**src/rtl/pe_stream_arbiter_if.sv**
```systemverilog
// Request/grant/finish bundle between NUM_PE processing elements, the stream engine and the arbiter.
// master = PE/stream-engine side, slave = arbiter side.
interface pe_stream_arbiter_if #(
    parameter int NUM_PE = 4
);
    localparam int IDW = (NUM_PE > 1) ? $clog2(NUM_PE) : 1;

    logic [NUM_PE-1:0] req_input;
    logic [NUM_PE-1:0] req_filter;
    logic              stream_done;
    logic              stream_start;
    logic [NUM_PE-1:0] grant_onehot;
    logic [IDW-1:0]    grant_id;
    logic              grant_is_filter;
    logic [NUM_PE-1:0] Stream_input_finish_PE;
    logic [NUM_PE-1:0] Stream_filter_finish;
    logic              busy;

    modport master (
        output req_input, req_filter, stream_done,
        input  stream_start, grant_onehot, grant_id, grant_is_filter,
        input  Stream_input_finish_PE, Stream_filter_finish, busy
    );

    modport slave (
        input  req_input, req_filter, stream_done,
        output stream_start, grant_onehot, grant_id, grant_is_filter,
        output Stream_input_finish_PE, Stream_filter_finish, busy
    );
endinterface

```
**src/rtl/pe_stream_arbiter.sv**
```systemverilog
// Round-robin arbiter sharing one stream engine among NUM_PE PEs (IDLE/GRANT/STREAM/FINISH).
// Request->start 1 cycle, done->finish 1 cycle; PE_FILTER_BROADCAST_EN enables filter broadcast.
module pe_stream_arbiter #(
    parameter int NUM_PE = 4
) (
    input  logic                 clk,
    input  logic                 rst,
    pe_stream_arbiter_if.slave   bus
);
    localparam int IDW = (NUM_PE > 1) ? $clog2(NUM_PE) : 1;

    typedef enum logic [1:0] {IDLE, GRANT, STREAM, FINISH} state_t;

    state_t            state_q, state_d;
    logic              stream_start_q, stream_start_d;
    logic [NUM_PE-1:0] grant_onehot_q, grant_onehot_d;
    logic [IDW-1:0]    grant_id_q, grant_id_d;
    logic              grant_is_filter_q, grant_is_filter_d;
    logic [NUM_PE-1:0] fin_in_q, fin_in_d;
    logic [NUM_PE-1:0] fin_flt_q, fin_flt_d;
    logic [IDW-1:0]    rr_ptr_q, rr_ptr_d;
    logic [NUM_PE-1:0] mask_in_q, mask_in_d;
    logic [NUM_PE-1:0] mask_flt_q, mask_flt_d;
    logic [NUM_PE-1:0] flt_set;

    logic [NUM_PE-1:0] eff_in, eff_flt;
    logic              win_found, win_flt;
    logic [IDW-1:0]    win_id, cand;

`ifdef PE_FILTER_BROADCAST_EN
    logic [NUM_PE-1:0] bcast_q, bcast_d;

    // The granted PE is always part of its own broadcast, even if it dropped its request.
    assign flt_set = bcast_q | grant_onehot_q;
`else
    assign flt_set = grant_onehot_q;
`endif

    // Upward search from rr_ptr with wrap; input beats filter inside the winning PE.
    always_comb begin
        eff_in    = bus.req_input  & ~mask_in_q;
        eff_flt   = bus.req_filter & ~mask_flt_q;
        win_found = 1'b0;
        win_id    = '0;
        win_flt   = 1'b0;
        cand      = '0;
        for (int i = 0; i < NUM_PE; i++) begin
            cand = IDW'((int'(rr_ptr_q) + i) % NUM_PE);
            if (!win_found && (eff_in[cand] || eff_flt[cand])) begin
                win_found = 1'b1;
                win_id    = cand;
                win_flt   = !eff_in[cand];
            end
        end
    end

    always_comb begin
        state_d           = state_q;
        stream_start_d    = 1'b0;
        grant_onehot_d    = grant_onehot_q;
        grant_id_d        = grant_id_q;
        grant_is_filter_d = grant_is_filter_q;
        fin_in_d          = '0;
        fin_flt_d         = '0;
        rr_ptr_d          = rr_ptr_q;
        mask_in_d         = '0;
        mask_flt_d        = '0;
`ifdef PE_FILTER_BROADCAST_EN
        bcast_d           = bcast_q;
`endif
        case (state_q)
            IDLE: begin
                if (win_found) begin
                    state_d           = GRANT;
                    stream_start_d    = 1'b1;
                    grant_onehot_d    = NUM_PE'(1) << win_id;
                    grant_id_d        = win_id;
                    grant_is_filter_d = win_flt;
                end
            end
            GRANT: begin
                state_d = STREAM;
`ifdef PE_FILTER_BROADCAST_EN
                bcast_d = grant_is_filter_q ? bus.req_filter : '0;
`endif
            end
            STREAM: begin
                if (bus.stream_done) begin
                    state_d = FINISH;
                    if (grant_is_filter_q) fin_flt_d = flt_set;
                    else                   fin_in_d  = grant_onehot_q;
                end
            end
            FINISH: begin
                state_d           = IDLE;
                grant_onehot_d    = '0;
                grant_id_d        = '0;
                grant_is_filter_d = 1'b0;
                rr_ptr_d          = (grant_id_q == IDW'(NUM_PE - 1)) ? '0 : grant_id_q + IDW'(1);
                // Served requests sit out the next IDLE cycle while the PE drops them.
                mask_in_d         = grant_is_filter_q ? '0 : grant_onehot_q;
                mask_flt_d        = grant_is_filter_q ? flt_set : '0;
            end
            default: state_d = IDLE;
        endcase
    end

    always_ff @(posedge clk) begin
        if (rst) begin
            state_q           <= IDLE;
            stream_start_q    <= 1'b0;
            grant_onehot_q    <= '0;
            grant_id_q        <= '0;
            grant_is_filter_q <= 1'b0;
            fin_in_q          <= '0;
            fin_flt_q         <= '0;
            rr_ptr_q          <= '0;
            mask_in_q         <= '0;
            mask_flt_q        <= '0;
`ifdef PE_FILTER_BROADCAST_EN
            bcast_q           <= '0;
`endif
        end else begin
            state_q           <= state_d;
            stream_start_q    <= stream_start_d;
            grant_onehot_q    <= grant_onehot_d;
            grant_id_q        <= grant_id_d;
            grant_is_filter_q <= grant_is_filter_d;
            fin_in_q          <= fin_in_d;
            fin_flt_q         <= fin_flt_d;
            rr_ptr_q          <= rr_ptr_d;
            mask_in_q         <= mask_in_d;
            mask_flt_q        <= mask_flt_d;
`ifdef PE_FILTER_BROADCAST_EN
            bcast_q           <= bcast_d;
`endif
        end
    end

    assign bus.stream_start           = stream_start_q;
    assign bus.grant_onehot           = grant_onehot_q;
    assign bus.grant_id               = grant_id_q;
    assign bus.grant_is_filter        = grant_is_filter_q;
    assign bus.Stream_input_finish_PE = fin_in_q;
    assign bus.Stream_filter_finish   = fin_flt_q;
    assign bus.busy                   = (state_q != IDLE);
endmodule

```
**src/flat_wrapper.sv**
```systemverilog
// flat-port wrapper written by rule: the top's interface ports become plain ports
module pe_stream_arbiter_flat 
#(
    parameter int NUM_PE = 4
)
  (clk, rst, bus_req_input, bus_req_filter, bus_stream_done, bus_stream_start, bus_grant_onehot, bus_grant_id, bus_grant_is_filter, bus_Stream_input_finish_PE, bus_Stream_filter_finish, bus_busy);
  pe_stream_arbiter_if #(.NUM_PE(NUM_PE)) bus_i ();
  input  logic clk;
  input  logic rst;
  input wire logic [$bits(bus_i.req_input)-1:0] bus_req_input;
  input wire logic [$bits(bus_i.req_filter)-1:0] bus_req_filter;
  input wire logic [$bits(bus_i.stream_done)-1:0] bus_stream_done;
  output wire logic [$bits(bus_i.stream_start)-1:0] bus_stream_start;
  output wire logic [$bits(bus_i.grant_onehot)-1:0] bus_grant_onehot;
  output wire logic [$bits(bus_i.grant_id)-1:0] bus_grant_id;
  output wire logic [$bits(bus_i.grant_is_filter)-1:0] bus_grant_is_filter;
  output wire logic [$bits(bus_i.Stream_input_finish_PE)-1:0] bus_Stream_input_finish_PE;
  output wire logic [$bits(bus_i.Stream_filter_finish)-1:0] bus_Stream_filter_finish;
  output wire logic [$bits(bus_i.busy)-1:0] bus_busy;
  assign bus_i.req_input = bus_req_input;
  assign bus_i.req_filter = bus_req_filter;
  assign bus_i.stream_done = bus_stream_done;
  assign bus_stream_start = bus_i.stream_start;
  assign bus_grant_onehot = bus_i.grant_onehot;
  assign bus_grant_id = bus_i.grant_id;
  assign bus_grant_is_filter = bus_i.grant_is_filter;
  assign bus_Stream_input_finish_PE = bus_i.Stream_input_finish_PE;
  assign bus_Stream_filter_finish = bus_i.Stream_filter_finish;
  assign bus_busy = bus_i.busy;
  pe_stream_arbiter #(.NUM_PE(NUM_PE)) u_core (.clk(clk), .rst(rst), .bus(bus_i));
endmodule
```
**config.mk**
```make
export PLATFORM = asap7
export DESIGN_NAME = pe_stream_arbiter_flat
export DESIGN_NICKNAME = d
export VERILOG_FILES = /design/src/rtl/pe_stream_arbiter_if.sv /design/src/rtl/pe_stream_arbiter.sv /design/src/flat_wrapper.sv
export SDC_FILE = /design/constraint.sdc
export NUM_CORES = 1
export LEC_CHECK = 0
export BUFFER_PORTS_ARGS = -buffer_cell BUFx4_ASAP7_75t_R
export CAP_MARGIN = 20
export CORE_AREA = 1.5 1.5 8.4 8.6
export CORNER = TC
export DETAILED_ROUTE_END_ITERATION = 12
export DIE_AREA = 0 0 9.9 10.1
export MAX_ROUTING_LAYER = M5
export PLACE_DENSITY_LB_ADDON = 0.1
export SLEW_MARGIN = 15
export SYNTH_ARGS = -nofsm -noshare
export SYNTH_HDL_FRONTEND = slang
export SYNTH_SLANG_ARGS = --single-unit
```
**constraint.sdc**
```tcl
# times in ps, capacitances in fF
create_clock -name clk -period 380 [get_ports clk]
set_input_delay 76 -clock clk [delete_from_list [all_inputs] [get_ports clk]]
set_output_delay 76 -clock clk [all_outputs]
set_load 10 [all_outputs]
```
==> reports/metrics.cfg, run 1 <==
[setup_path]
cp-start-kind = flip-flop
cp.arrival_ps = 354
path_class = flip-flop to flip-flop
r2r_start = u_core.rr_ptr_q[1]
worstPathRequired_ps = 417
worstSetupEndpointType = flip-flop
crit_fanout = 10
rr_worst_depth = 6
startpoint = u_core.rr_ptr_q[1]

[sta]
slew_headroom = 0.7306
setup_viol = 0
fin_crit_sh = 0.8322
whs_ps = 39.10
skew_ps = 5.121
hold_violations = 0
setup_tns_ps = 0
worstMarginPinSlew_ps = 86.20
fin_crit_ps = 316.2
finalWorstSetupSlack_ps = 63.76
timing.fmax_mhz = 3162
slew_violations = 0
rsz0062_at_grt = false

[synthesis]
synth_warnings = 1
postSynthCellCount = 200
async_flop_share = 0
synth_area_sq_um = 24.82
synth.distinct_cells = 35
synth_ff_type = DFFHQNx1
synth_nets = 211
seq_area_frac_synth = 0.3290
avgSynthCellArea_sq_um = 0.1241
synth-seq-cells = 28

[floorplanning]
die-width_um = 9.900
core.rowCount = 25
io-pin-count = 28
start_util = 0.5361
die_h_um = 10.10
coreArea_sq_um = 46.29
die_area_sq_um = 99.99

[finish]
drive_gt1_frac = 0.3451
fin_nets = 238
layout_commonest_cell = DFFHQNx1
final_cell_mix = DFFHQNx1 (28), BUFx4 (27), AND3x1 (25)
n_antenna_cell = 0
fill_cells = 284
syn2layout_area_growth_pct = 15.86

[power_and_ir_drop]
clkPwrFrac = 0.112
p_comb_frac = 0.512
pwr-share-seq = 0.376
ir_drop_mv = 2.456
p_sw_uw = 141.8
p_per_area_nw_per_um2 = 11390
internal-power_uw = 185.7
power.leakage_uw = 0.02493
netSwitchingFraction = 0.4328

[grt]
grt.overflow.total = 0
grt_usage = 0.08232
first_global_vias = 1783
grt_pass1_wl_um = 820
grt_max_degree = 17

[clock_network]
post_cts_resize_count = 0
clk_path_buf_depth = 2
clock_latency_ps = 53
clkSinkCount = 28
ctsHtreeMaxLevel = 1
numCtsBuffers = 3
holdBufCountCts = 0
clkTransAtPathRegs_ps = 49
cts_root_buf = BUFx2
cts_tree = built
cts_setup_buffers = 0

[placement]
dp_slack_ps = 72.22
dpl.hpwl_um = 418.1
place_congestion = 0.6191
io_buffers = 27

[drt]
wire_per_inst_um = 1.895
drtPass1Iterations = 4
routed_wl_um = 523
num_vias = 1861
drc_errors = 0
antenna_left = 0
drt_iter0_markers = 62
via_per_inst = 6.743

[min_path]
hold_depth = 2
hp-start = rst
hold_path_class = input pin to flip-flop

[outcome]
status = complete, no violations

[flow_run]
drv_cap = 0

==> per-stage QoR <==
stage / cell area, sq um / total power (uW) / instances / util
6_report: 28.75 / 327.5 / 276 / 0.6211
5_1_grt: 28.75 / 336.9 / 276 / 0.6211
4_1_cts: 28.75 / 327.3 / 276 / 0.6211
3_5_place_dp: 28.46 / 294.3 / 272 / 0.6148
3_3_place_gp: 28.46 / 292.7 / 272 / 0.6148
2_1_floorplan: 24.82 / 266.1 / 200 / -
==> cells in the mapped netlist, types with 4 or more instances <==
cell | number | area (sq um)
AND2x2 | 18 | 1.575
AND3x1 | 25 | 2.187
AO21x1 | 6 | 0.5249
AO22x1 | 4 | 0.5249
AOI21x1 | 4 | 0.4666
AOI22x1 | 4 | 0.5832
DFFHQNx1 | 28 | 8.165
INVx1 | 21 | 0.9185
NAND2x1 | 7 | 0.6124
NOR2x1 | 18 | 1.575
OA211x2 | 6 | 0.6998
OA21x2 | 5 | 0.5103
OR2x2 | 5 | 0.4374
OR3x1 | 13 | 1.137
==> power groups by stage <==
stage,combinational (uW),sequential [uW],clock [uW]
floorplan,143,123,0
detailed placement,167,127,0
finish,168,123,36.7
global route,173,124,39.2
CTS,168,123,36.5
global placement,165,127,0
==> worst max-delay path, cell delays in order, from the launching register on <==
cell	delay [ps]
DFFHQNx1	95
INVx1	52
OR5x1	50
AO21x1	22
AO22x1	26
OA211x2	36
AOI221x1	17
==> kinds of logic after synthesis <==
group / after synthesis / synth area share
AO/OA/AOI/OAI: 45 / 0.2333
XOR/XNOR: 4 / 0.02585
buffers and inverters: 29 / 0.06933
flip-flops: 28 / 0.3290
AND/OR/NAND/NOR: 94 / 0.3425
==> layout make-up <==
type	count	area [sq um]	share of cell area
inverters	22	0.9769	0.03398
clock buffers	3	0.2187	0.007606
well taps	50	1.458	0.05071
clock inverters	1	0.07290	0.002535
repair buffers	29	2.931	0.1019
multi-input cells	143	14.93	0.5193
flip-flops and latches	28	8.165	0.2840
==> flip-flops by register name, summed over array words and instances (netlist names) <==
register                           flops
u_core.state_q                         2
u_core.bus.stream_start                1
u_core.bus.grant_onehot                4
u_core.mask_flt_q                      4
u_core.rr_ptr_q                        2
u_core.bus.Stream_filter_finish        4
u_core.bus.grant_id                    2
u_core.bus.grant_is_filter             1
u_core.mask_in_q                       4
u_core.bus.Stream_input_finish_PE      4
==> metal layers <==
metal	routed length, um	GRT usage
M3	261	0.1346
M2	197	0.1284
M6	0	-
M7	0	-
M4	39	0.02216
M5	25	0.02085
==> path summary, 6_finish.rpt <==
check / to / slack [ps]
worst max-delay path: u_core.bus.grant_is_filter / 64
worst max register to register: u_core.bus.grant_is_filter / 64
worst min register to register: u_core.mask_in_q[0] / 65
worst min-delay path: u_core.bus.grant_id[0] / 39
Power figures use the tool's default switching activity.
==> inputs of run 2 (changes only) <==
==> constraint.sdc (replaced) <==
# times in ps, capacitances in fF
create_clock -name clk -period 320 [get_ports clk]
set_input_delay 64 -clock clk [delete_from_list [all_inputs] [get_ports clk]]
set_output_delay 64 -clock clk [all_outputs]
set_load 10 [all_outputs]
==> run 2 against run 1 <==
  * Utilization up 0.85 points
  * Hold slack worse by 12 ps
  * Clock skew up 0.35 ps
  * Combinational power up 23%
  * Non-clock buffer count up 2
  * First-iteration DRC count down 32%
  * Register-to-register slack worse by 40 ps
  * Wire length down 2.5%
  * Highest routed layer unchanged
==> reports/metrics.cfg, run 2 (synthesized netlist as in run 1, its figures left out) <==
[outcome]
status = complete, no violations

[clock_network]
cts_root_buf = BUFx2
clkTransAtPathRegs_ps = 47
clock_latency_ps = 53
holdBufCountCts = 0
clk_path_buf_depth = 2
cts_setup_buffers = 0
cts_tree = built
clkSinkCount = 28
post_cts_resize_count = 0
ctsHtreeMaxLevel = 1
numCtsBuffers = 3

[drt]
antenna_left = 0
drc_errors = 0
num_vias = 1868
wl_m3_um = 248
routed_wl_um = 510
maxUsedRoutingLayer = M5
drtPass1Iterations = 4
wl_m2_um = 187
wire_per_inst_um = 1.835
wl_m4_um = 47
via_per_inst = 6.719
drt_iter0_markers = 42

[sta]
slew_headroom = 0.7465
skew_ps = 5.471
setup_viol = 0
hold_violations = 0
fin_crit_sh = 0.9244
whs_ps = 27.35
setup_tns_ps = 0
timing.fmax_mhz = 3381
rsz0062_at_grt = false
worstMarginPinSlew_ps = 81.12
slew_violations = 0
fin_crit_ps = 295.8

[power_and_ir_drop]
ir_drop_mv = 2.473
p_per_area_nw_per_um2 = 13620
power.leakage_uw = 0.02584

[flow_run]
drv_cap = 0

[setup_path]
crit_fanout = 11
path_class = flip-flop to flip-flop
cp-start-kind = flip-flop
worstPathRequired_ps = 357
cp.arrival_ps = 332
worstSetupEndpointType = flip-flop

[placement]
io_buffers = 27
dpl.hpwl_um = 414.6
place_congestion = 0.6085
placed_cell_area_sq_um = 28.81

[min_path]
hold_path_class = input pin to flip-flop

[floorplanning]
io-pin-count = 28
die_area_sq_um = 99.99
core.rowCount = 25
start_util = 0.5361
die_h_um = 10.10
coreArea_sq_um = 46.29
die-width_um = 9.900

[grt]
first_global_vias = 1874
grt_max_degree = 20
grt_usage = 0.08374
grt.overflow.total = 0
grt_pass1_wl_um = 834

[finish]
drive_gt1_frac = 0.3509
syn2layout_area_growth_pct = 17.45
fin_nets = 240
postLayoutCoreUtil = 0.6296
final_cell_mix = DFFHQNx1 (28), BUFx4 (27), AND3x1 (25)
layout_commonest_cell = DFFHQNx1
n_antenna_cell = 0
final_area_sq_um = 29.15

[run 2: changes by cell type in the layout (fill, tap and decap cells not counted), sizes merged]
cell,delta
BUF,+3
INV,-1
[run 2: layout make-up]
class,count,area (sq um)
Sequential cell,28,8.165
Clock buffer,4,0.3353
Timing Repair Buffer,31,3.281
Inverter,22,0.9769
Multi-Input combinational cell,143,14.93
Tap cell,50,1.458
Fill cell,268,17.15
[run 2: worst paths after layout]
| path | start | end | slack (ps) | depth (start not counted) |
|---|---|---|---|---|
| setup / recovery | u_core.rr_ptr_q[0] | u_core.bus.grant_is_filter | 24 | 8 |
| hold / removal | rst | u_core.bus.grant_id[0] | 27 | 2 |
| setup reg to reg | u_core.rr_ptr_q[0] | u_core.bus.grant_is_filter | 24 | 8 |
| hold reg to reg | u_core.bus.grant_onehot[0] | u_core.bus.Stream_filter_finish[0] | 65 | 1 |
[run 2: layer usage]
layer | up-vias | global-route usage
M7 | - | -
M6 | 0 | -
M5 | 0 | 0.02213
M4 | 21 | 0.02659
M3 | 100 | 0.1333
M2 | 987 | 0.1303
M1 | 760 | -
[run 2: critical path, cell delays in order, from the launching register on]
cell	delay, ps
DFFHQNx1	78
BUFx6f	30
BUFx6f	23
AND3x1	28
AOI21x1	10
OR3x1	35
AO31x2	21
OA211x2	36
AOI221x1	16
[run 2: through the flow]
stage	power, uW	instances	setup slack, ps
CTS	398.3	278	26.14
finish	397.0	278	24.19
detailed placement	356.2	274	22.82
global placement	354.5	274	26.59
floorplan	316.0	200	52.63
global route	409.7	278	12.92
[run 2: report_power, final]
| group | internal, uW | switching (uW) | leakage, uW |
|---|---|---|---|
| Combinational | 88.8 | 118 | 0.0193 |
| Clock | 15.4 | 30.3 | 0.000341 |
| Sequential | 126 | 18.0 | 0.00618 |
==> inputs of run 3 (changes only) <==
--- a/config.mk
+++ b/config.mk
@@ -13,7 +13,9 @@
 export DIE_AREA = 0 0 9.9 10.1
 export MAX_ROUTING_LAYER = M5
 export PLACE_DENSITY_LB_ADDON = 0.1
+export RECOVER_POWER = 100
 export SLEW_MARGIN = 15
 export SYNTH_ARGS = -nofsm -noshare
 export SYNTH_HDL_FRONTEND = slang
 export SYNTH_SLANG_ARGS = --single-unit
+export TNS_END_PERCENT = 20
==> run 3 against run 2 <==
  * Critical path depth unchanged
  * Hold slack is essentially flat
  * Sequential share of layout area increased by 0.50 points
  * Clock-buffer cell count did not move
  * Final cell count unchanged
  * Register-to-register slack about the same
  * Global-route usage stayed put
  * Total power decreased by 1.9%
  * Combinational power fell by 4%
  * Critical path type unchanged
  * Largest cell class unchanged
  * Highest routed layer unchanged
==> reports/metrics.cfg, run 3 (synthesized netlist as in run 1, its figures left out) <==
[outcome]
status = complete, no violations

[drt]
num_vias = 1871
drtPass1Iterations = 4
wl_m4_um = 48
via_per_inst = 6.730
routed_wl_um = 511
wire_per_inst_um = 1.838
drc_errors = 0
wl_m2_um = 186
wl_m3_um = 249
antenna_left = 0
drt_iter0_markers = 38

[clock_network]
numCtsBuffers = 3
ctsHtreeMaxLevel = 1
cts_root_buf = BUFx2
clkTransAtPathRegs_ps = 47
cts_tree = built
post_cts_resize_count = 0
holdBufCountCts = 0
clk_path_buf_depth = 2
clock_latency_ps = 53
clkSinkCount = 28
cts_setup_buffers = 0

[grt]
grt.overflow.total = 0
grt_usage = 0.08374
grt_pass1_wl_um = 834
grt_max_degree = 20
first_global_vias = 1874

[sta]
slew_violations = 0
whs_ps = 27.33
rsz0062_at_grt = false
timing.fmax_mhz = 3381
skew_ps = 5.435
slew_headroom = 0.7464
hold_violations = 0
setup_viol = 0
fin_crit_sh = 0.9244
fin_crit_ps = 295.8
setup_tns_ps = 0
finalWorstSetupSlack_ps = 24.21
worstMarginPinSlew_ps = 81.17

[finish]
drive_gt1_frac = 0.3509
final_area_sq_um = 28.64
postLayoutCoreUtil = 0.6186
final_cell_mix = DFFHQNx1 (28), AND3x1 (25), INVx1 (21), BUFx2 (21)
fin_nets = 240
n_antenna_cell = 0
layout_commonest_cell = DFFHQNx1
syn2layout_area_growth_pct = 15.39

[placement]
placed_cell_area_sq_um = 28.81
io_buffers = 27
dpl.hpwl_um = 414.6
dp_slack_ps = 22.82
place_congestion = 0.6085

[setup_path]
slowest_stage = DFFHQNx1
path_class = flip-flop to flip-flop
rr_worst_depth = 8
cp.arrival_ps = 332
crit_fanout = 11
path_cells = BUFx6f -> BUFx6f -> AND3x1 -> AOI21x1 -> OR3x1 -> AO31x2 -> OA211x2 -> AOI221x1
worstSetupEndpointType = flip-flop
slowest_delay_ps = 78
cp-start-kind = flip-flop
startpoint = u_core.rr_ptr_q[0]
r2r_setup_slack_ps = 24
path_common_cell = BUFx6f
worstPathRequired_ps = 357
r2r_start = u_core.rr_ptr_q[0]
reg2reg_to = u_core.bus.grant_is_filter
critPathTopFamily = compound AO/OA/AOI/OAI gates
cp_num_buf_inv = 2

[floorplanning]
core.rowCount = 25
die_area_sq_um = 99.99
io-pin-count = 28
die-width_um = 9.900
die_h_um = 10.10
coreArea_sq_um = 46.29
start_util = 0.5361

[power_and_ir_drop]
power.leakage_uw = 0.02434
ir_drop_mv = 2.442
p_per_area_nw_per_um2 = 13600

[min_path]
hold_path_class = input pin to flip-flop
min_to = u_core.bus.grant_id[0]
hold_depth = 2
hp-start = rst

[flow_run]
drv_cap = 0

## run 3: layout make-up
class	instances	area, sq um
well taps	50	1.458
repair buffers	31	2.770
flip-flops and latches	28	8.165
fillers	277	17.66
multi-input cells	143	14.93
clock buffers	4	0.3353
inverters	22	0.9769
## run 3: how the worst max path moves through the flow
stage / to / depth (start not counted) / slack, ps
after floorplan: u_core.bus.grant_onehot[1] / 7 / 53
after global placement: u_core.bus.grant_is_filter / 7 / 27
after detailed placement: u_core.bus.grant_is_filter / 7 / 23
after CTS: u_core.bus.grant_is_filter / 8 / 26
after global routing: u_core.bus.grant_is_filter / 8 / 13
final: u_core.bus.grant_is_filter / 8 / 24
## run 3: metal layers
metal | track usage | part of all wire
M5 | 0.02213 | 0.051
M7 | - | 0
M4 | 0.02659 | 0.094
M2 | 0.1303 | 0.36
M6 | - | 0
M3 | 0.1333 | 0.49
## run 3: through the flow
| step | instances | power (uW) |
|---|---|---|
| finish | 278 | 389.3 |
| global route | 278 | 402.2 |
| CTS | 278 | 398.3 |
| detailed placement | 274 | 356.2 |
| global placement | 274 | 354.5 |
| floorplan | 200 | 316.0 |
## run 3: power breakdown
| part | switching, uW | leakage (uW) | internal [uW] |
|---|---|---|---|
| clock | 30.1 | 0.000341 | 15.4 |
| sequential | 18.0 | 0.00618 | 126 |
| combinational | 118 | 0.0178 | 81.4 |
